[src/rtl/note_keys_ps2_tx_pkg.sv]
// Shared definitions for the note-keyboard PS/2 emulator.
// Holds the eight note scan codes, the break prefix, the transmit FSM state
// enum and two small helpers used by the change detector.
package ps2_pkg;

  localparam logic [7:0] CODE_DO1   = 8'h16;
  localparam logic [7:0] CODE_RE    = 8'h1E;
  localparam logic [7:0] CODE_MI    = 8'h26;
  localparam logic [7:0] CODE_FA    = 8'h25;
  localparam logic [7:0] CODE_SO    = 8'h2E;
  localparam logic [7:0] CODE_LA    = 8'h36;
  localparam logic [7:0] CODE_SI    = 8'h3D;
  localparam logic [7:0] CODE_DO2   = 8'h3E;
  localparam logic [7:0] BREAK_CODE = 8'hF0;

  typedef enum logic [1:0] {
    ST_IDLE,
    ST_LOAD,
    ST_SHIFT,
    ST_GAP
  } tx_state_e;

  function automatic logic [7:0] note_code(input logic [2:0] idx);
    logic [7:0] code;
    case (idx)
      3'd0:    code = CODE_DO1;
      3'd1:    code = CODE_RE;
      3'd2:    code = CODE_MI;
      3'd3:    code = CODE_FA;
      3'd4:    code = CODE_SO;
      3'd5:    code = CODE_LA;
      3'd6:    code = CODE_SI;
      default: code = CODE_DO2;
    endcase
    return code;
  endfunction

  // Index of the lowest set bit; 0 when nothing is set (caller gates on diff != 0).
  function automatic logic [2:0] lowest_diff(input logic [7:0] diff);
    logic [2:0] idx;
    logic       found;
    idx   = '0;
    found = 1'b0;
    for (int unsigned i = 0; i < 8; i++) begin
      if (diff[i] && !found) begin
        idx   = 3'(i);
        found = 1'b1;
      end
    end
    return idx;
  endfunction

endpackage

[src/rtl/note_keys_ps2_tx_if.sv]
// Bundle of the emulator's key input, PS/2 line outputs and transmit status.
//   key_state : note-key bitmask into the emulator (1 = pressed)
//   ps2_clk   : PS/2 clock line, idle 1
//   ps2_data  : PS/2 data line, idle 1
//   busy      : a scan-code sequence is in progress
//   tx_byte   : byte currently or most recently sent
//   tx_done   : one-cycle pulse per completed byte
// master = emulator side, slave = consumer/driver side.
interface note_keys_ps2_tx_if;
  logic [7:0] key_state;
  logic       ps2_clk;
  logic       ps2_data;
  logic       busy;
  logic [7:0] tx_byte;
  logic       tx_done;

  modport master (
    input  key_state,
    output ps2_clk, ps2_data, busy, tx_byte, tx_done
  );

  modport slave (
    output key_state,
    input  ps2_clk, ps2_data, busy, tx_byte, tx_done
  );
endinterface

[src/rtl/note_keys_ps2_tx_frame_tx.sv]
// PS/2 device-side byte serializer.
// Sends one 11-bit frame (start 0, data LSB first, odd parity, stop 1).
// Each bit cell is 2*CLK_DIV cycles: data changes at the cell start with the
// clock high for CLK_DIV cycles, then the clock is low for CLK_DIV cycles.
//   clk, clrn : system clock, async active-low reset
//   start     : one-cycle request, sampled only while idle
//   byte_in   : byte to send, captured with start
//   done      : combinational strobe, high on the cycle the stop cell ends
//   ps2_clk   : registered PS/2 clock line, idle 1
//   ps2_data  : registered PS/2 data line, idle 1
module ps2_frame_tx #(
  parameter int CLK_DIV = 2500
) (
  input  logic       clk,
  input  logic       clrn,
  input  logic       start,
  input  logic [7:0] byte_in,
  output logic       done,
  output logic       ps2_clk,
  output logic       ps2_data
);

  localparam int DW = $clog2(CLK_DIV);
  localparam logic [DW-1:0] DIV_LAST = DW'(CLK_DIV - 1);

  logic          active;
  logic          phase_low;
  logic [DW-1:0] div_cnt;
  logic [3:0]    bit_idx;
  logic [10:0]   shreg;
  logic          div_end;

  assign div_end = (div_cnt == DIV_LAST);
  assign done    = active && phase_low && div_end && (bit_idx == 4'd10);

  always_ff @(posedge clk or negedge clrn) begin
    if (!clrn) begin
      active    <= 1'b0;
      phase_low <= 1'b0;
      div_cnt   <= '0;
      bit_idx   <= '0;
      shreg     <= '1;
      ps2_clk   <= 1'b1;
      ps2_data  <= 1'b1;
    end else if (!active) begin
      if (start) begin
        active    <= 1'b1;
        phase_low <= 1'b0;
        div_cnt   <= '0;
        bit_idx   <= '0;
        shreg     <= {1'b1, ~^byte_in, byte_in, 1'b0};
        ps2_clk   <= 1'b1;
        ps2_data  <= 1'b0;
      end
    end else if (!div_end) begin
      div_cnt <= div_cnt + 1'b1;
    end else begin
      div_cnt <= '0;
      if (!phase_low) begin
        phase_low <= 1'b1;
        ps2_clk   <= 1'b0;
      end else begin
        phase_low <= 1'b0;
        ps2_clk   <= 1'b1;
        if (bit_idx == 4'd10) begin
          active   <= 1'b0;
          ps2_data <= 1'b1;
        end else begin
          bit_idx  <= bit_idx + 1'b1;
          shreg    <= {1'b1, shreg[10:1]};
          ps2_data <= shreg[1];
        end
      end
    end
  end

endmodule

[src/rtl/note_keys_ps2_tx.sv]
// Device-side PS/2 keyboard emulator for the eight-note keyboard.
// Detects key transitions against last_state and sends a make code on press
// or F0 + code on release, one changed key per sequence, lowest index first.
//   clk  : system clock
//   clrn : async active-low reset
//   bus  : note_keys_ps2_tx_if.master (key_state in; ps2_clk, ps2_data,
//          busy, tx_byte, tx_done out)
// CLK_DIV    : system clocks per PS/2 clock half-period (>= 2)
// GAP_CYCLES : idle-high cycles after each byte's stop bit (>= 1)
module note_keys_ps2_tx
  import ps2_pkg::*;
#(
  parameter int CLK_DIV    = 2500,
  parameter int GAP_CYCLES = 5000
) (
  input  logic                  clk,
  input  logic                  clrn,
  note_keys_ps2_tx_if.master    bus
);

  localparam int GW = (GAP_CYCLES > 1) ? $clog2(GAP_CYCLES) : 1;
  localparam logic [GW-1:0] GAP_LAST = GW'(GAP_CYCLES - 1);

  tx_state_e     state;
  logic [7:0]    last_state;
  logic [7:0]    q0;
  logic [7:0]    q1;
  logic [1:0]    q_cnt;
  logic [GW-1:0] gap_cnt;
  logic          busy_r;
  logic [7:0]    tx_byte_r;
  logic          tx_done_r;
  logic          start_r;

  logic [7:0]    diff;
  logic [2:0]    idx;
  logic          frame_done;
  logic          line_clk;
  logic          line_data;

  assign diff = bus.key_state ^ last_state;
  assign idx  = lowest_diff(diff);

  ps2_frame_tx #(
    .CLK_DIV (CLK_DIV)
  ) u_frame (
    .clk      (clk),
    .clrn     (clrn),
    .start    (start_r),
    .byte_in  (tx_byte_r),
    .done     (frame_done),
    .ps2_clk  (line_clk),
    .ps2_data (line_data)
  );

  assign bus.ps2_clk  = line_clk;
  assign bus.ps2_data = line_data;
  assign bus.busy     = busy_r;
  assign bus.tx_byte  = tx_byte_r;
  assign bus.tx_done  = tx_done_r;

  always_ff @(posedge clk or negedge clrn) begin
    if (!clrn) begin
      state      <= ST_IDLE;
      last_state <= '0;
      q0         <= '0;
      q1         <= '0;
      q_cnt      <= '0;
      gap_cnt    <= '0;
      busy_r     <= 1'b0;
      tx_byte_r  <= '0;
      tx_done_r  <= 1'b0;
      start_r    <= 1'b0;
    end else begin
      start_r   <= 1'b0;
      tx_done_r <= 1'b0;
      case (state)
        ST_IDLE: begin
          if (diff != '0) begin
            last_state[idx] <= bus.key_state[idx];
            if (bus.key_state[idx]) begin
              q0    <= note_code(idx);
              q_cnt <= 2'd1;
            end else begin
              q0    <= BREAK_CODE;
              q1    <= note_code(idx);
              q_cnt <= 2'd2;
            end
            busy_r <= 1'b1;
            state  <= ST_LOAD;
          end
        end
        ST_LOAD: begin
          // tx_byte_r doubles as the serializer's byte input; it is stable
          // by the time the registered start pulse reaches the serializer.
          tx_byte_r <= q0;
          q0        <= q1;
          q_cnt     <= q_cnt - 2'd1;
          start_r   <= 1'b1;
          state     <= ST_SHIFT;
        end
        ST_SHIFT: begin
          if (frame_done) begin
            tx_done_r <= 1'b1;
            gap_cnt   <= '0;
            state     <= ST_GAP;
          end
        end
        ST_GAP: begin
          if (gap_cnt == GAP_LAST) begin
            if (q_cnt != 2'd0) begin
              state <= ST_LOAD;
            end else begin
              busy_r <= 1'b0;
              state  <= ST_IDLE;
            end
          end else begin
            gap_cnt <= gap_cnt + 1'b1;
          end
        end
        default: state <= ST_IDLE;
      endcase
    end
  end

endmodule

[src/flat_wrapper.sv]
// flat-port wrapper written by rule: the top's interface ports become plain ports
module note_keys_ps2_tx_flat import ps2_pkg::*;
#(
  parameter int CLK_DIV    = 2500,
  parameter int GAP_CYCLES = 5000
)
  (clk, clrn, bus_key_state, bus_ps2_clk, bus_ps2_data, bus_busy, bus_tx_byte, bus_tx_done);
  note_keys_ps2_tx_if bus_i ();
  input  logic clk;
  input  logic clrn;
  input wire logic [$bits(bus_i.key_state)-1:0] bus_key_state;
  output wire logic [$bits(bus_i.ps2_clk)-1:0] bus_ps2_clk;
  output wire logic [$bits(bus_i.ps2_data)-1:0] bus_ps2_data;
  output wire logic [$bits(bus_i.busy)-1:0] bus_busy;
  output wire logic [$bits(bus_i.tx_byte)-1:0] bus_tx_byte;
  output wire logic [$bits(bus_i.tx_done)-1:0] bus_tx_done;
  assign bus_i.key_state = bus_key_state;
  assign bus_ps2_clk = bus_i.ps2_clk;
  assign bus_ps2_data = bus_i.ps2_data;
  assign bus_busy = bus_i.busy;
  assign bus_tx_byte = bus_i.tx_byte;
  assign bus_tx_done = bus_i.tx_done;
  note_keys_ps2_tx #(.CLK_DIV(CLK_DIV), .GAP_CYCLES(GAP_CYCLES)) u_core (.clk(clk), .clrn(clrn), .bus(bus_i));
endmodule
[config.mk]
export PLATFORM = ihp-sg13g2
export DESIGN_NAME = note_keys_ps2_tx_flat
export DESIGN_NICKNAME = d
export VERILOG_FILES = /design/src/rtl/note_keys_ps2_tx_pkg.sv /design/src/rtl/note_keys_ps2_tx_if.sv /design/src/rtl/note_keys_ps2_tx_frame_tx.sv /design/src/rtl/note_keys_ps2_tx.sv /design/src/flat_wrapper.sv
export SDC_FILE = /design/constraint.sdc
export NUM_CORES = 1
export LEC_CHECK = 0
export ABC_AREA = 1
export BUFFER_PORTS_ARGS = -buffer_cell sg13g2_buf_2
export CORE_UTILIZATION = 65
export CTS_CLUSTER_DIAMETER = 50
export DETAILED_ROUTE_END_ITERATION = 6
export GPL_TIMING_DRIVEN = 0
export PLACE_DENSITY_LB_ADDON = 0.08
export SYNTH_ARGS = -nofsm -noshare
export SYNTH_HDL_FRONTEND = slang
export SYNTH_SLANG_ARGS = --single-unit
[constraint.sdc]
create_clock -name clk -period 3.05 [get_ports clk]
set_input_delay 0.1525 -clock clk [delete_from_list [all_inputs] [get_ports clk]]
set_output_delay 0.1525 -clock clk [all_outputs]
set_load 0.01 [all_outputs]
[ihp-sg13g2_excerpts/config.mk]
# From ihp-sg13g2/config.mk (excerpt)
# The design's config.mk overrides what is set with ?=.
export DONT_USE_CELLS += \
sg13g2_lgcp_1 \
sg13g2_sighold \
sg13g2_slgcp_1 \
sg13g2_dfrbp_2
export MIN_ROUTING_LAYER    ?= Metal2
export MAX_ROUTING_LAYER    ?= Metal5
[ihp-sg13g2_excerpts/tech.lef]
# From ihp-sg13g2/lef/sg13g2_tech.lef (excerpt)
LAYER Metal2
  TYPE ROUTING ;
  DIRECTION VERTICAL ;
  PITCH 0.48 ;
  WIDTH 0.20 ;
END Metal2
LAYER Metal3
  TYPE ROUTING ;
  DIRECTION HORIZONTAL ;
  PITCH 0.42 ;
  WIDTH 0.20 ;
END Metal3
LAYER Metal4
  TYPE ROUTING ;
  DIRECTION VERTICAL ;
  PITCH 0.48 ;
  WIDTH 0.20 ;
END Metal4
LAYER Metal5
  TYPE ROUTING ;
  DIRECTION HORIZONTAL ;
  PITCH 0.42 ;
  WIDTH 0.20 ;
END Metal5
# From ihp-sg13g2/lef/sg13g2_stdcell.lef (excerpt)
SITE CoreSite
  CLASS CORE ;
  SIZE 0.48 BY 3.78 ;
END CoreSite
[ihp-sg13g2_excerpts/setRC.tcl]
# From ihp-sg13g2/setRC.tcl (excerpt)
# kohm/um and pF/um, for estimates until the routed wires are extracted.
set_layer_rc -layer Metal2 -resistance 2.53519E-03 -capacitance 1.69121E-04
set_layer_rc -layer Metal3 -resistance 1.54329E-03 -capacitance 1.82832E-04
set_layer_rc -layer Metal4 -resistance 6.31424E-04 -capacitance 1.66454E-04
set_layer_rc -layer Metal5 -resistance 6.84051E-04 -capacitance 8.57431E-05
set_wire_rc -signal -resistance 2.07259E-03 -capacitance 1.73072E-04
set_wire_rc -clock -resistance 2.48603E-03 -capacitance 1.44812E-04
[ihp-sg13g2_excerpts/cells.lib]
/* Excerpt of the cell library that the flow read, with its values unchanged. It holds, for a
   selection of cell families, the type with the most total area after synthesis (run 1). Some cells
   of the worst setup path after synthesis (run 1) are included. Some of that path's arcs have their
   delay table, with only the index points near the path's slews and loads. Further tables are
   examples, with their first few index points only. Everything else is left out. */
/* ihp-sg13g2/lib/sg13g2_stdcell_typ_1p20V_25C.lib */
library (sg13g2_stdcell_typ_1p20V_25C) {
  delay_model : table_lookup;
  capacitive_load_unit (1,pf);
  leakage_power_unit : "1pW";
  time_unit : "1ns";
  voltage_unit : "1V";
  nom_temperature : 25;
  nom_voltage : 1.2;
  operating_conditions (sg13g2_stdcell_typ_1p20V_25C) {
    process : 1;
    temperature : 25;
    voltage : 1.2;
  }
  power_lut_template (POWER_7x7ds1) {
    variable_1 : input_transition_time;
    variable_2 : total_output_net_capacitance;
  }
  lu_table_template (TIMING_DELAY_7x7ds1) {
    variable_1 : input_net_transition;
    variable_2 : total_output_net_capacitance;
  }
  power_lut_template (passive_POWER_7x1ds1) {
    variable_1 : input_transition_time;
  }
  cell (sg13g2_dfrbpq_1) {
    area : 48.9888;
    cell_leakage_power : 510.516;
    pin (Q) {
      direction : "output";
      function : "IQ";
      timing () {
        related_pin : "CLK";
        timing_sense : non_unate;
        timing_type : rising_edge;
        cell_rise (TIMING_DELAY_7x7ds1) {
          index_1 ("0.0186, 0.0966, 0.174");
          index_2 ("0.001, 0.0234, 0.039");
          values ( \
            "0.156312, 0.221556, 0.264872", \
            "0.193883, 0.259702, 0.303134", \
            "0.219552, 0.28525, 0.328671" \
          );
        }
      }
    }
    pin (CLK) {
      direction : "input";
      capacitance : 0.00276968;
      rise_capacitance : 0.00296935;
      fall_capacitance : 0.00253673;
      internal_power () {
        rise_power (passive_POWER_7x1ds1) {
          index_1 ("0.0186, 0.0966, 0.174");
          values ( \
            "0.0110468, 0.0106605, 0.0106869" \
          );
        }
      }
    }
    pin (D) {
      direction : "input";
      capacitance : 0.00141962;
      rise_capacitance : 0.00140953;
      fall_capacitance : 0.00142972;
    }
    pin (RESET_B) {
      direction : "input";
      capacitance : 0.00508666;
      rise_capacitance : 0.00509659;
      fall_capacitance : 0.00507838;
    }
    ff (IQ,IQN) {
      clear : "RESET_B'";
      clocked_on : "CLK";
      next_state : "D";
    }
  }
  cell (sg13g2_inv_1) {
    area : 5.4432;
    cell_leakage_power : 63.0032;
    pin (Y) {
      direction : "output";
      function : "!(A)";
      timing () {
        related_pin : "A";
        timing_sense : negative_unate;
        timing_type : combinational;
        cell_fall (TIMING_DELAY_7x7ds1) {
          index_1 ("0.0186, 0.0966, 0.174");
          index_2 ("0.001, 0.0234, 0.039");
          values ( \
            "0.0198838, 0.0721482, 0.106608", \
            "0.0396842, 0.11785, 0.155482", \
            "0.0504068, 0.151895, 0.196172" \
          );
        }
      }
    }
    pin (A) {
      direction : "input";
      capacitance : 0.00286745;
      rise_capacitance : 0.0029192;
      fall_capacitance : 0.00281571;
    }
  }
  cell (sg13g2_nand2_1) {
    area : 7.2576;
    cell_leakage_power : 81.2456;
    pin (Y) {
      direction : "output";
      function : "!(A*B)";
    }
    pin (A) {
      direction : "input";
      capacitance : 0.00288593;
      rise_capacitance : 0.00292764;
      fall_capacitance : 0.00284422;
    }
    pin (B) {
      direction : "input";
      capacitance : 0.00297812;
      rise_capacitance : 0.00309603;
      fall_capacitance : 0.0028602;
    }
  }
  cell (sg13g2_nor2_1) {
    area : 7.2576;
    cell_leakage_power : 82.9235;
    pin (Y) {
      direction : "output";
      function : "!(A+B)";
    }
    pin (A) {
      direction : "input";
      capacitance : 0.00304068;
      rise_capacitance : 0.00301218;
      fall_capacitance : 0.00306918;
    }
    pin (B) {
      direction : "input";
      capacitance : 0.00291906;
      rise_capacitance : 0.00299277;
      fall_capacitance : 0.00284534;
    }
  }
  cell (sg13g2_nor2_2) {
    area : 10.8864;
    pin (Y) {
      direction : "output";
      function : "!(A+B)";
      timing () {
        related_pin : "B";
        timing_sense : negative_unate;
        timing_type : combinational;
        cell_rise (TIMING_DELAY_7x7ds1) {
          index_1 ("0.0186, 0.0966");
          index_2 ("0.001, 0.0234");
          values ( \
            "0.0310609, 0.0993172", \
            "0.0515849, 0.133242" \
          );
        }
      }
    }
    pin (A) {
      direction : "input";
      capacitance : 0.00580332;
      rise_capacitance : 0.0057576;
      fall_capacitance : 0.00584904;
    }
    pin (B) {
      direction : "input";
      capacitance : 0.00560432;
      rise_capacitance : 0.00575112;
      fall_capacitance : 0.00545751;
    }
  }
  cell (sg13g2_o21ai_1) {
    area : 9.072;
    cell_leakage_power : 126.64;
    pin (Y) {
      direction : "output";
      function : "!((A1+A2)*B1)";
      timing () {
        related_pin : "A2";
        timing_sense : negative_unate;
        timing_type : combinational;
        cell_fall (TIMING_DELAY_7x7ds1) {
          index_1 ("0.0186, 0.0966");
          index_2 ("0.001, 0.0234");
          values ( \
            "0.0393224, 0.133673", \
            "0.0625656, 0.168741" \
          );
        }
      }
      internal_power () {
        related_pin : "B1";
        rise_power (POWER_7x7ds1) {
          index_1 ("0.0186, 0.0966, 0.174");
          index_2 ("0.001, 0.0234, 0.039");
          values ( \
            "0.00172614, 0.00224959, 0.00224182", \
            "0.00156982, 0.00200902, 0.00204874", \
            "0.00172095, 0.00186158, 0.00200056" \
          );
        }
      }
    }
    pin (A1) {
      direction : "input";
      capacitance : 0.00337155;
      rise_capacitance : 0.00346418;
      fall_capacitance : 0.00327892;
    }
    pin (A2) {
      direction : "input";
      capacitance : 0.0033406;
      rise_capacitance : 0.00352754;
      fall_capacitance : 0.00315366;
    }
    pin (B1) {
      direction : "input";
      capacitance : 0.00320963;
      rise_capacitance : 0.00329962;
      fall_capacitance : 0.00311964;
    }
  }
}
== Word level (Yosys, flattened, before mapping) ==
Index checks and enable logic that the tools add are counted.

* Bits of input ports: 10
* Word-level logic and storage cells: 152
* Output and inout port bits: 12
* Register bits: 83

* Bitwise operators: 2
* Reduce and logical (&&, ||, !) cells: 36
* Add/sub/neg operators: 4
* $lt $le $gt $ge: 2
* Muxes and demuxes: 71
* Equality and inequality tests: 20

{| class="wikitable"
|+ Operators with widths
! operator !! number
|-
| two-way mux 11 bit || 5
|-
| one-hot mux 6 bit (7 select lines) || 1
|-
| two-way mux 12 bit || 3
|-
| two-way mux 1 bit || 34
|-
| two-way mux 13 bit || 2
|-
| one-hot mux 13 bit (2 select lines) || 1
|-
| two-way mux 4 bit || 5
|-
| two-way mux 3 bit || 6
|-
| two-way mux 8 bit || 2
|-
| one-hot mux 8 bit (2 select lines) || 1
|-
| adder 13 x 1 -> 13 bit, second input constant || 1
|-
| == test 13 bit, second input constant || 1
|-
| adder 12 x 1 -> 12 bit, second input constant || 1
|-
| == test 12 bit, second input constant || 1
|-
| AND reduction 3 bit || 4
|-
| logical AND 1 bit || 11
|-
| two-way mux 2 bit || 5
|-
| != test 2 x 1 -> 1 bit, second input constant || 5
|-
| nonzero test 2 bit || 5
|-
| == test 3 bit, second input constant || 3
|-
| bitwise mux 8 bit || 1
|-
| one-hot mux 2 bit (4 select lines) || 1
|-
| AND reduction 4 bit || 2
|-
| nonzero test 8 bit || 1
|-
| 21 further kinds || 33
|}

== Logic depth before layout (Yosys ltp) ==
Gate-level depths: netlist (run 1).

* Word-level depth: 28
* Mapped depth: 17
* Depth with buffers taken out: 17

== By module ==
From an unflattened synthesis (run 1), not the netlist that was laid out.

* Cells, all modules: 481
* Area total of the unflattened synthesis: 7,230.3 µm²

{| class="wikitable"
|+ Modules (own cells, without submodules)
! module !! sequential area each (µm²) !! cells each !! area an instance (µm²) !! times used
|-
| note_keys_ps2_tx || 2,351.5 || 283 || 4,383.5 || 1
|-
| ps2_frame_tx || 1,420.7 || 198 || 2,846.8 || 1
|}

== Worst setup path after synthesis (run 1) ==
No wires, ideal clock.

* Path kind: reg2reg
* From: register u_core.u_frame.div_cnt[0]
* To: register u_core.u_frame.div_cnt[11]
* Path buffers: 0
* Path slack: 1.566 ns
* Arrival: 1.357 ns
* Cell stages (with the launch flop): 18
* Required time: 2.923 ns
* Clock period less this slack: 1.484 ns
* Library setup time: 0.127 ns
* Cells stage by stage: dfrbpq_1 > nand2_2 > nor3_1 > inv_1 > nor2_2 > inv_1 > nor2_1 > inv_1 > nor2_1 > inv_2 > nor2_1 > inv_1 > nor2_1 > inv_1 > nor2_2 > o21ai_1 > a21o_1 > o21ai_1

* Word-level cells in the longest chain between the ends: 3
* Elaborated cells between the ends (all ways): 4
* Those cells by class: 1 x add/sub; 1 x eq/ne; 2 x mux

{| class="wikitable"
|+ Ends and longest elaborated chain
! what !! RTL line !! source
|-
| start: declaration || note_keys_ps2_tx_frame_tx.sv:28 || <nowiki>logic [DW-1:0] div_cnt;</nowiki>
|-
| start signal: assignment || note_keys_ps2_tx_frame_tx.sv:56 || <nowiki>div_cnt <= div_cnt + 1'b1;</nowiki>
|-
| adder 12 x 1 -> 12 bit or == test 12 bit (tied branches) || note_keys_ps2_tx_frame_tx.sv:56, note_keys_ps2_tx_frame_tx.sv:33 ||
|-
| two-way mux 12 bit * || note_keys_ps2_tx_frame_tx.sv:55 || <nowiki>end else if (!div_end) begin</nowiki>
|-
| two-way mux 12 bit * || note_keys_ps2_tx_frame_tx.sv:45 || <nowiki>end else if (!active) begin</nowiki>
|}

Every way passes the cells marked *; elsewhere a longest branch is shown, timed or not.
A chain may end at the register's enable or synchronous reset.

== Final worst setup path (run 1) ==
* From: register u_core.last_state[0]
* To: register u_core.q1[0]

* Word-level cells in the longest chain between the ends: 27
* Elaborated cells between the ends (all ways): 42
* Those cells by class: 6 x eq/ne; 17 x mux; 2 x bitwise; 17 x reduce/logical

{| class="wikitable"
|+ Ends and longest elaborated chain
! what !! RTL line !! source
|-
| start: declaration || note_keys_ps2_tx.sv:25 || <nowiki>logic [7:0] last_state;</nowiki>
|-
| start signal: indexed assignment || note_keys_ps2_tx.sv:80 || <nowiki>last_state[idx] <= bus.key_state[idx];</nowiki>
|-
| bitwise XOR 8 bit * || note_keys_ps2_tx.sv:41 || <nowiki>assign diff = bus.key_state ^ last_state;</nowiki>
|-
| two-way mux 1 bit || note_keys_ps2_tx_pkg.sv:45 || <nowiki>if (diff[i] && !found) begin</nowiki>
|-
| logical NOT 1 bit || note_keys_ps2_tx_pkg.sv:45 ||
|-
| logical AND 1 bit || note_keys_ps2_tx_pkg.sv:45 ||
|-
| two-way mux 1 bit || note_keys_ps2_tx_pkg.sv:45 ||
|-
| logical NOT 1 bit || note_keys_ps2_tx_pkg.sv:45 ||
|-
| logical AND 1 bit || note_keys_ps2_tx_pkg.sv:45 ||
|-
| two-way mux 1 bit || note_keys_ps2_tx_pkg.sv:45 ||
|-
| (+11 left out) || -- ||
|-
| two-way mux 1 bit || note_keys_ps2_tx_pkg.sv:45 ||
|-
| logical NOT 1 bit || note_keys_ps2_tx_pkg.sv:45 ||
|-
| logical AND 1 bit || note_keys_ps2_tx_pkg.sv:45 ||
|-
| two-way mux 3 bit || note_keys_ps2_tx_pkg.sv:45 ||
|-
| binary-select mux 1 bit (select 3 bit) || note_keys_ps2_tx.sv:81 || <nowiki>if (bus.key_state[idx]) begin</nowiki>
|-
| two-way mux 1 bit (not written as such) || note_keys_ps2_tx.sv:81 ||
|-
| NOT 1 bit (no line) || -- ||
|-
| AND reduction 3 bit (no line) || -- ||
|-
| end signal: assignment || note_keys_ps2_tx.sv:86 || <nowiki>q1 <= note_code(idx);</nowiki>
|-
| end: declaration || note_keys_ps2_tx.sv:27 || <nowiki>logic [7:0] q1;</nowiki>
|}

Every way passes the cells marked *; elsewhere a longest branch is shown, timed or not. The select of a mux whose other input is x is not followed.

== Use of the excerpt's cells after synthesis (run 1) ==
{| class="wikitable"
|+ Instances and area
! cell !! number !! area (µm²)
|-
| dfrbpq_1 || 77 || 3,772.1
|-
| o21ai_1 || 58 || 526.2
|-
| nand2_1 || 66 || 479.0
|-
| inv_1 || 77 || 419.1
|-
| nor2_1 || 53 || 384.7
|-
| nor2_2 || 6 || 65.3
|-
| types not in the excerpt (24) || 149 || 1,587.5
|-
| total || 486 || 7,233.9
|}

== Slew, load and delay along the worst setup path after synthesis (run 1) ==
No wires, ideal clock.

* Path kind: reg2reg
* Launch clock arrival: 0.0000 ns

{| class="wikitable"
|+ Arcs
! cell !! timing arc !! edge in and out !! input slew (ns) !! load (pF) !! cell delay (ns)
|-
| dfrbpq_1 || CLK->Q || rise->rise || 0.0000 || 0.0156 || 0.1898
|-
| nand2_2 || B->Y || rise->fall || 0.0732 || 0.0167 || 0.0875
|-
| nor3_1 || C->Y || fall->rise || 0.0671 || 0.0064 || 0.1200
|-
| inv_1 || A->Y || rise->fall || 0.1250 || 0.0084 || 0.0721
|-
| nor2_2 || B->Y || fall->rise || 0.0511 || 0.0099 || 0.0690
|-
| inv_1 || A->Y || rise->fall || 0.0636 || 0.0028 || 0.0368
|-
| nor2_1 || B->Y || fall->rise || 0.0242 || 0.0093 || 0.0865
|-
| inv_1 || A->Y || rise->fall || 0.0948 || 0.0060 || 0.0565
|-
| nor2_1 || B->Y || fall->rise || 0.0390 || 0.0058 || 0.0704
|-
| inv_2 || A->Y || rise->fall || 0.0693 || 0.0087 || 0.0406
|-
| nor2_1 || B->Y || fall->rise || 0.0281 || 0.0064 || 0.0708
|-
| inv_1 || A->Y || rise->fall || 0.0727 || 0.0057 || 0.0483
|-
| nor2_1 || B->Y || fall->rise || 0.0340 || 0.0099 || 0.0936
|-
| inv_1 || A->Y || rise->fall || 0.1010 || 0.0055 || 0.0561
|-
| nor2_2 || B->Y || fall->rise || 0.0385 || 0.0098 || 0.0646
|-
| o21ai_1 || A2->Y || rise->fall || 0.0613 || 0.0026 || 0.0591
|-
| a21o_1 || B1->X || fall->fall || 0.0386 || 0.0031 || 0.1046
|-
| o21ai_1 || B1->Y || fall->rise || 0.0281 || 0.0014 || 0.0306
|}

* Arrival: 1.3569 ns
* Required time: 2.9234 ns
* Path slack: 1.5665 ns

==> results.tsv, run 1 <==
metric	value	unit
post-route-period-util	63.7	%
synth.top_cell.area_share	52.1	%
worstPathRequired	3.25	ns
cp.arrival	2.14	ns
syn_inst	486	
ys_seq_elements	77	
finalClockSkew	0.00435	ns
start_kind	register	
h-tree-depth	4	
min_path_cells	5	
fillers	500	
drtPass1Iterations	5	
max_cap_violations	0	
yosysWarningCount	1	
path_cells	xnor2_1, nand2_2, nor3_2, nand4_1, nand2_2, nor2_2, inv_4, nand3_1, nand3_1, nand2_2, nor2_2, buf_8, buf_1, nand2_1, o21ai_1	
clk_latency	0.34	ns
drt-metal2-wl	6.28	mm
period_minus_slack	1.94	ns
cts_tree	done	
tns	0	ns
status	complete, but fails checks	
synthFlopType	dfrbpq_1	
nets	559	
place_ws	1.11	ns
violations	max-fanout violations	
syn-num-nets	496	
ir_drop	4.24	mV
io_buffers	21	
min_to	u_core.last_state[2]	
overflow	0	
synth_commonest_cells	dfrbpq_1, inv_1, nand2_1, o21ai_1, nor2_1	
cp_top_family	simple AND/OR/NAND/NOR gates	
start_util	67.4	%
synthTopCellsByArea	dfrbpq_1, o21ai_1, nand2_1	
finalHoldViolCount	0	
max_clock_freq	515	MHz
rows	27	
antenna_cells	0	
grt_first_pass_wirelength	19.6	mm
layout_setup_ws	1.11	ns
slowest_delay	0.19	ns
routedWlPerCell	21.1	um
r2r_setup_slack	1.11	ns
gp_congestion	0.495	
power	3.58	mW
drc_errors	0	
die_h	140	um
synth_largest_area_cell	dfrbpq_1	
power_density	447	mW/mm^2
drive_gt1_share	12.2	%
die-width	140	um
drv_fanout	1	
slew_viol_final	0	
finalSetupViolCount	0	
path_class	register to register	
min_from	bus_key_state[2]	
ctsHoldBuffers	0	
drtIter0Drc	243	
viasPerCell	6.00	
grt_start_max_net_pins	17	
vias	3301	
tightest_slew	0.343	ns
place_hpwl	8.82	mm
first_global_vias	3295	
core	0.0107	mm^2
grt_use_total	8.69	%
postCtsSetupBuffers	0	
slew_headroom	86.3	%
n_tap_cell	0	
area_growth	10.6	%
wl_metal4	486	um
drtAntennaViolNets	0	
syn_area	0.00723	mm^2
dieArea	0.0197	mm^2
worstPathMaxFanout	8	
leakage	215	nW
reg2reg_from	u_core.last_state[0]	
clk_pin_slew	0.03	ns
crit_buf_inv	3	
synth.distinct_cells	30	
drt_wl_total	11.6	mm
cts.sinks	77	
metal3WireLength	4.84	mm
hp-class	input pin to register	
critPathMostFrequentCell	nand2_2	
clock_path_buffers	2	
avgSynthCellArea	14.9	um^2
worst_r2r_endpoint	u_core.q1[0]	
root_buffer	buf_4	
worstSetupEndpointType	register	
crit_slowest_cell	dfrbpq_1	
ys_seq_area_share	52.1	%
reg2regPathDepth	15	
cts_made_buffers	17	
antenna_found_initial	0	
final_core_util	74.6	%
rsz0062_at_grt	no	
io_pins	22	
cts_resized	0	
power breakdown:
group          internal, mW  switching [mW]  total, mW
registers              1.87           0.149       2.02
logic                 0.362           0.535      0.897
clock network         0.398           0.258      0.656
cell type report:
class                      count  area [um^2]  share of cell area (%)
clock inverter                 3         16.3                   0.204
timing repair buffer          44          357                    4.47
sequential                    77         3770                    47.2
inverter                      82          463                    5.78
clock buffer                  17          392                    4.90
buffer                        13          149                    1.86
multi-input combinational    314         2850                    35.6
stage by stage:
| step | area (um^2) | hold WS [ns] | instances |
|---|---|---|---|
| 6_report | 8000 | 0.204 | 550 |
| 2_1_floorplan | 7230 | 0.250 | 486 |
| 4_1_cts | 8000 | 0.187 | 550 |
| 3_3_place_gp | 7420 | 0.279 | 507 |
| 5_1_grt | 8000 | 0.210 | 550 |
| 3_5_place_dp | 7590 | 0.281 | 530 |
cell usage in the layout (no fill, tap or decap), drive strengths merged, types with 9 or more instances in the layout:
| cell type | Yosys | routed |
|---|---|---|
| inv | 82 | 85 |
| dfrbpq | 77 | 77 |
| nand2 | 75 | 75 |
| buf | 13 | 74 |
| nor2 | 59 | 59 |
| o21ai | 58 | 58 |
| a21oi | 27 | 27 |
| nand3 | 24 | 24 |
| nand4 | 10 | 10 |
| nor3 | 10 | 10 |
| xnor2 | 9 | 9 |
| nor2b | 9 | 9 |
worst register-to-register path, stage by stage, from the launching register on:
cell	delay (ns)
dfrbpq_1	0.19
xnor2_1	0.12
nand2_2	0.10
nor3_2	0.14
nand4_1	0.19
nand2_2	0.11
nor2_2	0.08
inv_4	0.03
nand3_1	0.09
nand3_1	0.07
nand2_2	0.12
nor2_2	0.14
buf_8	0.11
buf_1	0.17
nand2_1	0.09
o21ai_1	0.05
cell families (layout without fill, tap and decap cells):
logic type,Yosys count,count (layout),synth area share (%)
AOI/OAI and AO/OA,93,93,12.1
and+or+nand+nor,204,204,23.8
muxes,2,2,0.502
DFF,77,77,52.1
buffers and inverters,95,159,8.45
xor gates and xnor gates,15,15,3.01
routing by layer:
layer / global-route usage (%) / part of all wire, % / up-vias
Metal1: - / - / 1750
Metal2: 23.6 / 54 / 1467
Metal3: 12.2 / 42 / 84
Metal4: 0.354 / 4.2 / 0
Metal5: 0 / 0 / -
registers in the layout, summed over array words and instances (netlist names), 2 cells and up:
signal and count:
u_core.gap_cnt 13, u_core.u_frame.div_cnt 12, u_core.u_frame.shreg 9, u_core.last_state 8
u_core.bus.tx_byte 7, u_core.q0 7, u_core.q1 6, u_core.u_frame.bit_idx 4
u_core.q_cnt 2, u_core.state 2
worst max path at each step:
stage	start	endpoint	slack [ns]	cells after the start
after floorplan	u_core.u_frame.div_cnt[0]	u_core.u_frame.div_cnt[11]	1.57	17
after global placement	bus_key_state[1]	u_core.q1[0]	1.32	15
after detailed placement	bus_key_state[2]	u_core.q1[0]	1.11	16
after CTS	u_core.last_state[0]	u_core.q1[0]	1.12	15
after global routing	u_core.last_state[0]	u_core.q1[0]	0.92	15
final	u_core.last_state[0]	u_core.q1[0]	1.11	15
Note: power is estimated with default switching activity, not from simulation.
==> inputs of run 2 (changes only) <==
Settings changed: CORE_UTILIZATION 65 to 54.
Clock period 3.05 ns to 1.6 ns, I/O delays scaled along.
==> run 2 against run 1 <==
Net effect: the run ends with max-fanout violations, negative setup slack unresolved; register-to-register slack got worse by 1.2 ns; clock power rose by 91%; cell count is 12% higher; die area grew 15%; critical path type unchanged; largest cell class unchanged.
==> results.tsv, run 2 (synthesis results as in run 1) <==
metric	value	unit	change
worstPathMaxFanout	8		unchanged
die_h	151	um	+7.3%
busiest_layer	Metal2		
final_core_util	67.3	%	-7.2 points
dieArea	0.0227	mm^2	+15%
root_buffer	buf_4		
violations	max-fanout violations, negative setup slack		
place_ws	-0.323	ns	-1.43 ns
p_sw_share	26.9	%	+0.54 points
drt_wl_total	13.1	mm	+13%
drive_gt1_share	20.9	%	+8.8 points
max_cap_violations	0		unchanged
start_util	55.4	%	-12 points
comb_power_share	28.5	%	+3.4 points
leakage	322	nW	+50%
routedWlPerCell	21.2	um	+0.60%
fin_cells	616		+12%
die-width	151	um	+7.3%
gp_congestion	0.494		-0.16%
max_clock_freq	584	MHz	+14%
drtPass1Iterations	4		-1
clk_pin_slew	0.04	ns	about the same
core	0.0131	mm^2	+22%
layout_common_cells	buf_1, dfrbpq_1, inv_1, o21ai_1, nand2_1		
nets	625		+12%
final_area	0.00879	mm^2	+9.9%
layout_commonest_cell	buf_1		
use_metal4	0	%	-0.35 points
drtIter0Drc	234		-3.7%
grt_start_max_net_pins	17		unchanged
slew_headroom	86.0	%	-0.32 points
status	complete, but fails checks		
slew_viol_final	0		unchanged
area_growth	21.6	%	
drv_fanout	1		unchanged
io_buffers	21		unchanged
r2r_setup_slack	-0.11	ns	-1.22 ns
grt_first_pass_wirelength	21.0	mm	+6.8%
placed_cells	530		unchanged
cts.sinks	77		unchanged
finalSetupViolCount	26		+26
tns	-1.21	ns	-1.21 ns
period_minus_slack	1.71	ns	-0.231 ns
hp-class	input pin to asynchronous set/reset pin		
rows	30		+11%
drc_errors	0		unchanged
start_kind	register		
worst_r2r_endpoint	u_core.q1[4]		
antenna_cells	0		unchanged
drtAntennaViolNets	0		unchanged
grt_use_total	8.02	%	-0.66 points
reg2reg_from	u_core.last_state[1]		
regMostFlops	u_core.gap_cnt		
clock_path_buffers	2		unchanged
top_regs	u_core.gap_cnt (13), u_core.u_frame.div_cnt (12), u_core.u_frame.shreg (9)		
n_tap_cell	0		unchanged
finalHoldViolCount	0		unchanged
post_dp_cell_area	0.00759	mm^2	unchanged
viasPerCell	5.87		-2.2%
io_pins	22		unchanged
layout_setup_ws	-0.111	ns	-1.22 ns
worstSetupEndpointType	register		
power_density	816	mW/mm^2	+82%
overflow	0		unchanged
cts_made_buffers	17		unchanged
post-route-period-util	107	%	+43 points
antenna_found_initial	0		unchanged
reg2regPathDepth	15		unchanged
pwr-share-clk	17.5	%	-0.8 points
worstPathRequired	1.81	ns	-1.44 ns
vias	3614		+9.5%
gr-usage-metal2	21.5	%	-2.1 points
ir_drop	10.3	mV	+140%
power.switching	1.93	mW	+100%
seq_power_share	54.0	%	-2.6 points
clk_latency	0.34	ns	about the same
hold_ws	0.115	ns	-0.0897 ns
h-tree-depth	4		unchanged
path_class	register to register		
tightest_slew	0.351	ns	+0.00800 ns
cts_tree	done		
internal-power	5.24	mW	+99%
finalClockSkew	0.0102	ns	+0.00587 ns
cp.arrival	1.92	ns	-0.22 ns
first_global_vias	3544		+7.6%
rsz0062_at_grt	yes		
largest_reg_flops	13		unchanged
use_metal3	11.7	%	-0.51 points
place_hpwl	8.65	mm	-2.0%
power	7.17	mW	+100%
run 2: changes by cell type in the layout (fill, tap and decap cells not counted), sizes merged:
cell  before  now
buf       74  140
run 2: area by class of cell:
cell class                 instances  area, um^2
fill                             651        4270
sequential                        77        3780
multi-input combinational        314        2980
timing repair buffer             111         980
inverter                          82         490
clock buffer                      17         392
buffer                            12         151
clock inverter                     3        16.3
run 2: critical path, stage by stage, from the launching register on:
cell,delay [ns]
dfrbpq_2,0.19
xnor2_1,0.13
nand2_2,0.11
nor3_2,0.13
nand4_1,0.15
buf_4,0.13
buf_1,0.08
nand3_1,0.05
nand3_1,0.12
nand3_1,0.08
nand2_2,0.08
nor2_2,0.09
buf_8,0.10
buf_16,0.07
nand2_2,0.04
o21ai_1,0.04
run 2: worst max path at each step:
stage / start / end / slack (ns) / cells past startpoint
floorplan: u_core.u_frame.div_cnt[0] / u_core.u_frame.div_cnt[11] / 0.12 / 17
global route: u_core.last_state[1] / u_core.q1[0] / -0.20 / 16
finish: u_core.last_state[1] / u_core.q1[4] / -0.11 / 15
detailed placement: u_core.last_state[1] / u_core.q1[0] / -0.32 / 15
global placement: u_core.last_state[1] / u_core.q1[0] / -0.11 / 14
CTS: u_core.u_frame.div_cnt[8] / u_core.u_frame.div_cnt[2] / -0.03 / 19
run 2: what timing repair did:
action | CTS | global route
hold buffers | 0 | 0
pin swaps | 17 | 22
gates cloned | 0 | 0
gates resized for setup | 26 | 50
setup buffers | 49 | 35
setup endpoints to repair | 36 | 49
run 2: layer usage:
metal | vias up | wire length, um
Metal5 | - | 0
Metal4 | 0 | 511
Metal3 | 110 | 5190
Metal2 | 1620 | 7370
Metal1 | 1884 | -
run 2: power groups by stage:
| stage | Combinational (mW) | Clock [mW] | Sequential, mW |
|---|---|---|---|
| after floorplan | 1.23 | 0 | 3.82 |
| after global placement | 1.61 | 0 | 3.87 |
| after detailed placement | 1.68 | 0 | 3.88 |
| after CTS | 1.87 | 1.28 | 3.86 |
| after global routing | 2.29 | 1.37 | 3.95 |
| final | 2.04 | 1.25 | 3.87 |
